$ cat config.mk
export PLATFORM = ihp-sg13g2
export DESIGN_NAME = mod_updown_counter_flat
export DESIGN_NICKNAME = d
export VERILOG_FILES = /design/src/rtl/mod_updown_counter_if.sv /design/src/rtl/mod_updown_counter.sv /design/src/flat_wrapper.sv
export SDC_FILE = /design/constraint.sdc
export NUM_CORES = 1
export LEC_CHECK = 0
export BUFFER_PORTS_ARGS = -buffer_cell sg13g2_buf_2
export CAP_MARGIN = 20
export CORE_AREA = 35 35 98 101
export CTS_CLUSTER_DIAMETER = 80
export CTS_CLUSTER_SIZE = 4
export DETAILED_ROUTE_END_ITERATION = 8
export DIE_AREA = 0 0 133 136
export GPL_TIMING_DRIVEN = 0
export SLEW_MARGIN = 0
export SYNTH_ARGS = -nofsm -noshare
export SYNTH_HDL_FRONTEND = slang
export SYNTH_SLANG_ARGS = --single-unit
$ cat constraint.sdc
create_clock -name clk -period 1.8 [get_ports clk]
set_clock_uncertainty 0.2 [all_clocks]
set_input_delay 0.36 -clock clk [delete_from_list [all_inputs] [get_ports clk]]
set_output_delay 0.36 -clock clk [all_outputs]
set_load 0.05 [all_outputs]
$ cat src/rtl/mod_updown_counter_if.sv
// Counter control/status bundle: the counter is the slave, its user the master.
interface mod_updown_counter_if #(
   parameter int WIDTH = 4
);
   logic             en;
   logic             up_dn;
   logic             load;
   logic [WIDTH-1:0] load_val;
   logic             clr;
   logic             ovf_clr;
   logic [WIDTH-1:0] count;
   logic             tc;
   logic             wrap;
   logic             ovf;

   modport master (
      output en, up_dn, load, load_val, clr, ovf_clr,
      input  count, tc, wrap, ovf
   );

   modport slave (
      input  en, up_dn, load, load_val, clr, ovf_clr,
      output count, tc, wrap, ovf
   );
endinterface

$ cat src/rtl/mod_updown_counter.sv
// Up/down counter with programmable modulus, parallel load, synchronous clear,
// wrap-or-saturate boundary behaviour, a one-cycle wrap pulse and a sticky
// overflow flag. tc is combinational so instances can be cascaded.
module mod_updown_counter #(
   parameter int WIDTH    = 4,
   parameter int MODULUS  = 16,
   parameter bit SATURATE = 1'b0
) (
   input  logic                clk,
   input  logic                reset,
   mod_updown_counter_if.slave bus
);

   localparam logic [WIDTH-1:0] MAX_CNT = WIDTH'(MODULUS - 1);
   localparam logic [31:0]      MOD_EXT = 32'(MODULUS);

   logic [WIDTH-1:0] count_q, count_d;
   logic             wrap_q, wrap_d;
   logic             ovf_q, ovf_d;
   logic             tc;
   logic             boundary_evt;
   logic [WIDTH-1:0] load_clamped;

   // Terminal count depends only on the current count and direction, not on en.
   always_comb begin
      tc = bus.up_dn ? (count_q == MAX_CNT) : (count_q == '0);
   end

   // Boundary event: an enabled step that would leave the 0..MODULUS-1 range.
   always_comb begin
      boundary_evt = bus.en && !bus.clr && !bus.load && tc;
      load_clamped = (32'(bus.load_val) < MOD_EXT) ? bus.load_val : MAX_CNT;
   end

   // Next-state logic: clr > load > en > hold for count; wrap/ovf follow events.
   always_comb begin
      // NOTE: every output gets a default first so no path leaves a value
      // unassigned, which would otherwise infer a latch.
      count_d = count_q;
      wrap_d  = boundary_evt;
      ovf_d   = ovf_q;

      if (bus.clr) begin
         count_d = '0;
      end else if (bus.load) begin
         count_d = load_clamped;
      end else if (bus.en) begin
         if (tc) begin
            if (!SATURATE) begin
               count_d = bus.up_dn ? '0 : MAX_CNT;
            end
         end else begin
            count_d = bus.up_dn ? count_q + WIDTH'(1) : count_q - WIDTH'(1);
         end
      end

      // Set is applied after clear so a coincident event keeps the flag high.
      if (bus.ovf_clr) begin
         ovf_d = 1'b0;
      end
      if (boundary_evt) begin
         ovf_d = 1'b1;
      end
   end

   // State registers with asynchronous active-low reset.
   always_ff @(posedge clk or negedge reset) begin
      if (!reset) begin
         count_q <= '0;
         wrap_q  <= 1'b0;
         ovf_q   <= 1'b0;
      end else begin
         // NOTE: non-blocking assignments so every register samples the
         // pre-edge values, independent of statement order.
         count_q <= count_d;
         wrap_q  <= wrap_d;
         ovf_q   <= ovf_d;
      end
   end

   assign bus.count = count_q;
   assign bus.tc    = tc;
   assign bus.wrap  = wrap_q;
   assign bus.ovf   = ovf_q;

endmodule

$ cat src/flat_wrapper.sv
// flat-port wrapper written by rule: the top's interface ports become plain ports
module mod_updown_counter_flat 
#(
   parameter int WIDTH    = 4,
   parameter int MODULUS  = 16,
   parameter bit SATURATE = 1'b0
)
  (clk, reset, bus_en, bus_up_dn, bus_load, bus_load_val, bus_clr, bus_ovf_clr, bus_count, bus_tc, bus_wrap, bus_ovf);
  mod_updown_counter_if #(.WIDTH(WIDTH)) bus_i ();
  input  logic clk;
  input  logic reset;
  input wire logic [$bits(bus_i.en)-1:0] bus_en;
  input wire logic [$bits(bus_i.up_dn)-1:0] bus_up_dn;
  input wire logic [$bits(bus_i.load)-1:0] bus_load;
  input wire logic [$bits(bus_i.load_val)-1:0] bus_load_val;
  input wire logic [$bits(bus_i.clr)-1:0] bus_clr;
  input wire logic [$bits(bus_i.ovf_clr)-1:0] bus_ovf_clr;
  output wire logic [$bits(bus_i.count)-1:0] bus_count;
  output wire logic [$bits(bus_i.tc)-1:0] bus_tc;
  output wire logic [$bits(bus_i.wrap)-1:0] bus_wrap;
  output wire logic [$bits(bus_i.ovf)-1:0] bus_ovf;
  assign bus_i.en = bus_en;
  assign bus_i.up_dn = bus_up_dn;
  assign bus_i.load = bus_load;
  assign bus_i.load_val = bus_load_val;
  assign bus_i.clr = bus_clr;
  assign bus_i.ovf_clr = bus_ovf_clr;
  assign bus_count = bus_i.count;
  assign bus_tc = bus_i.tc;
  assign bus_wrap = bus_i.wrap;
  assign bus_ovf = bus_i.ovf;
  mod_updown_counter #(.WIDTH(WIDTH), .MODULUS(MODULUS), .SATURATE(SATURATE)) u_core (.clk(clk), .reset(reset), .bus(bus_i));
endmodule
==> metrics.txt <==
area occupied by multi-input gates approximately 300 sq um; clk buf depth 2; Critical Path Sink Type output port; 1st-iter DRT viols 4; Maximum Capacitance Violations 0; most frequent cells in the layout buf_2 (20), dfrbpq_1 (6), a21oi_1 (4), o21ai_1 (4); cell count after placement 52; delay of the slowest critical-path stage about 0.17 ns; HP Class flop to flop; slowest CP cell nor4_2; synthesized area a little over 600 sq um; Comb pwr share 0.183; setup TNS 0 ns; commonest non-fill, non-tap cell in the layout buf_2; Vias per Instance 5.418; row cnt 16; I/O pins 18; cts repair resizes 0; Synth top area share 0.4850; hold_ws between 0.09 and 0.1 ns; Worst-path clk slew 0.04 ns; post-CTS setup buffers 0; Peak Freq about 680 MHz; Yosys reg bits 6; Synth warnings 1; crit-path cells buf_2, nor4_2, mux2_2, buf_2; Placeable Area approximately 3800 sq um; Die Y around 140 um; Worst Path Buf+Inv 2; Yosys cell types 15; 1st-pass router iterations 2; nets slightly below 70; sequential area share after synthesis 0.4850; worst rel slew slack 0.9419; H-tree depth 1; Crit Path Class input pin to output port; RD Place Congestion 0.4977; Total GRT Usage 0.01234; most frequent CP cell buf_2; total CTS buffers 3; Period minus WS final 1.475 ns; Yosys top cell by area dfrbpq_1; top post-synthesis cells by area dfrbpq_1 (49%), xor2_1 (7.2%), a21oi_1 (6.0%), o21ai_1 (6.0%), and4_1 (4.8%); Cell Pwr Density 397.5 nW/um^2; FF/Latch Area 293.9 sq um; Arr. time, crit path slightly above 0.9 ns; fin crit share 0.8196; Layout Cells excl Fill 55; Final Hold Fails 0; worst path required time about 1.2 ns; latest clock arrival within the worst-skew pair around 0.14 ns; Reg power frac 0.625; Setup Viol. Count Final 0; Mapped Cells 35; first-pass GRT wire length between 2 and 2.5 mm; GR peak layer Metal3; starting density of the core 0.1594; Max VDD drop 1.270 mV; total gr overflow 0; num tapcells 0; via count about 300; Metal3 usage 0.02658; antenna diode count 0; clock sinks 6; CP delay by family, top buffers and inverters; status finished clean; I/O Buffers 17; CP max FO 5; GR Util Metal2 0.02206; Psw 0.06776 mW; Antenna Nets Post-Route 0; Sw Share 0.2165; vias in the first global route around 320; Filler cells 293; P_int roughly 0.25 mW; Tightest Pin Transition 0.1456 ns; Critical Path Start Type input pin; initial antenna violation count 0; Clock Power Share 0.192; hold_buf cts 0; largest net degree at the start of global routing 8; Die ar. around 18,000 sq um; unrepaired setup endpoints after global routing false; Mapped Nets between 40 and 50; Root Buffer buf_2; Die Wd between 100 and 150 um; CTS tree done; grt Metal4 use 0; DRC Markers 0; Routed WL per cell approximately 29 um; share of layout cells above drive strength 1 0.4182; Layout Utilization 0.2071; final WL roughly 1.6 mm; syn avg cell area between 15 and 20 sq um; Leak 188.0 nW; Area Growth Syn to Fin 29.94%; fin. max-slew vios 0; max-fanout violation count 0
worst reg2reg max path, stage by stage, from the launching register on:
cell	delay, ns
dfrbpq_1	0.26
and4_1	0.21
mux2_2	0.11
and4_1	0.16
nand2b_1	0.07
flip-flops by register name, summed over array words and instances (netlist names):
name / cells
u_core.bus.count: 4
u_core.bus.wrap: 1
u_core.bus.ovf: 1
per-stage QoR:
step           setup WS, ns  total power, mW  area, sq um
6_report             0.3248           0.3130        787.5
5_1_grt              0.2870           0.3266        787.5
4_1_cts              0.3146           0.3170        787.5
3_5_place_dp         0.3147           0.2562        760.2
3_3_place_gp         0.3348           0.2558        760.2
2_1_floorplan        0.4484           0.2326        606.0
final cells by class:
| type | count | share of cell area |
|---|---|---|
| clock buffer | 3 | 0.03456 |
| inverter | 3 | 0.02304 |
| multi-input combinational | 26 | 0.3733 |
| sequential | 6 | 0.3733 |
| timing repair buffer | 17 | 0.1959 |
power by group through the flow:
stage	Clock (mW)	Combinational (mW)	Sequential, mW
2_1_floorplan	0	0.0221	0.211
3_3_place_gp	0	0.0582	0.198
3_5_place_dp	0	0.0585	0.198
4_1_cts	0.0624	0.0588	0.196
5_1_grt	0.0686	0.0618	0.196
6_report	0.0600	0.0572	0.196
synth_stat cells:
cell type and n:
and3_1 2, mux2_2 1, nor2_1 1, a21oi_1 4, nand2b_1 2, xor2_1 3, nor3_1 3, inv_1 2
xnor2_1 1, inv_2 1, nand2_1 2, dfrbpq_1 6, and4_1 2, nor4_2 1, o21ai_1 4
path summary, 6_finish.rpt:
check | start | endpoint | slack [ns] | depth (start not counted)
max | bus_up_dn | bus_tc | 0.32 | 4
max in group asynchronous | reset | u_core.bus.wrap | 1.13 | 1
max reg2reg | u_core.bus.count[0] | u_core.bus.ovf | 0.68 | 4
min reg2reg | u_core.bus.ovf | u_core.bus.ovf | 0.1 | 2
min | u_core.bus.ovf | u_core.bus.ovf | 0.1 | 2
min in group asynchronous | reset | u_core.bus.count[0] | 0.25 | 1
cell families after synthesis:
kind of cell	Yosys count	synth area share
simple gates	13	0.2365
buf+inv	3	0.02994
mux	1	0.03293
compound gates	8	0.1198
flops	6	0.4850
xor+xnor	4	0.09581
per-layer routing:
layer / wire [um] / part of all wire
Metal5: 0 / 0
Metal4: 1 / 0.00064
Metal3: 872 / 0.55
Metal2: 699 / 0.44
(Power assumes the default switching activity.)
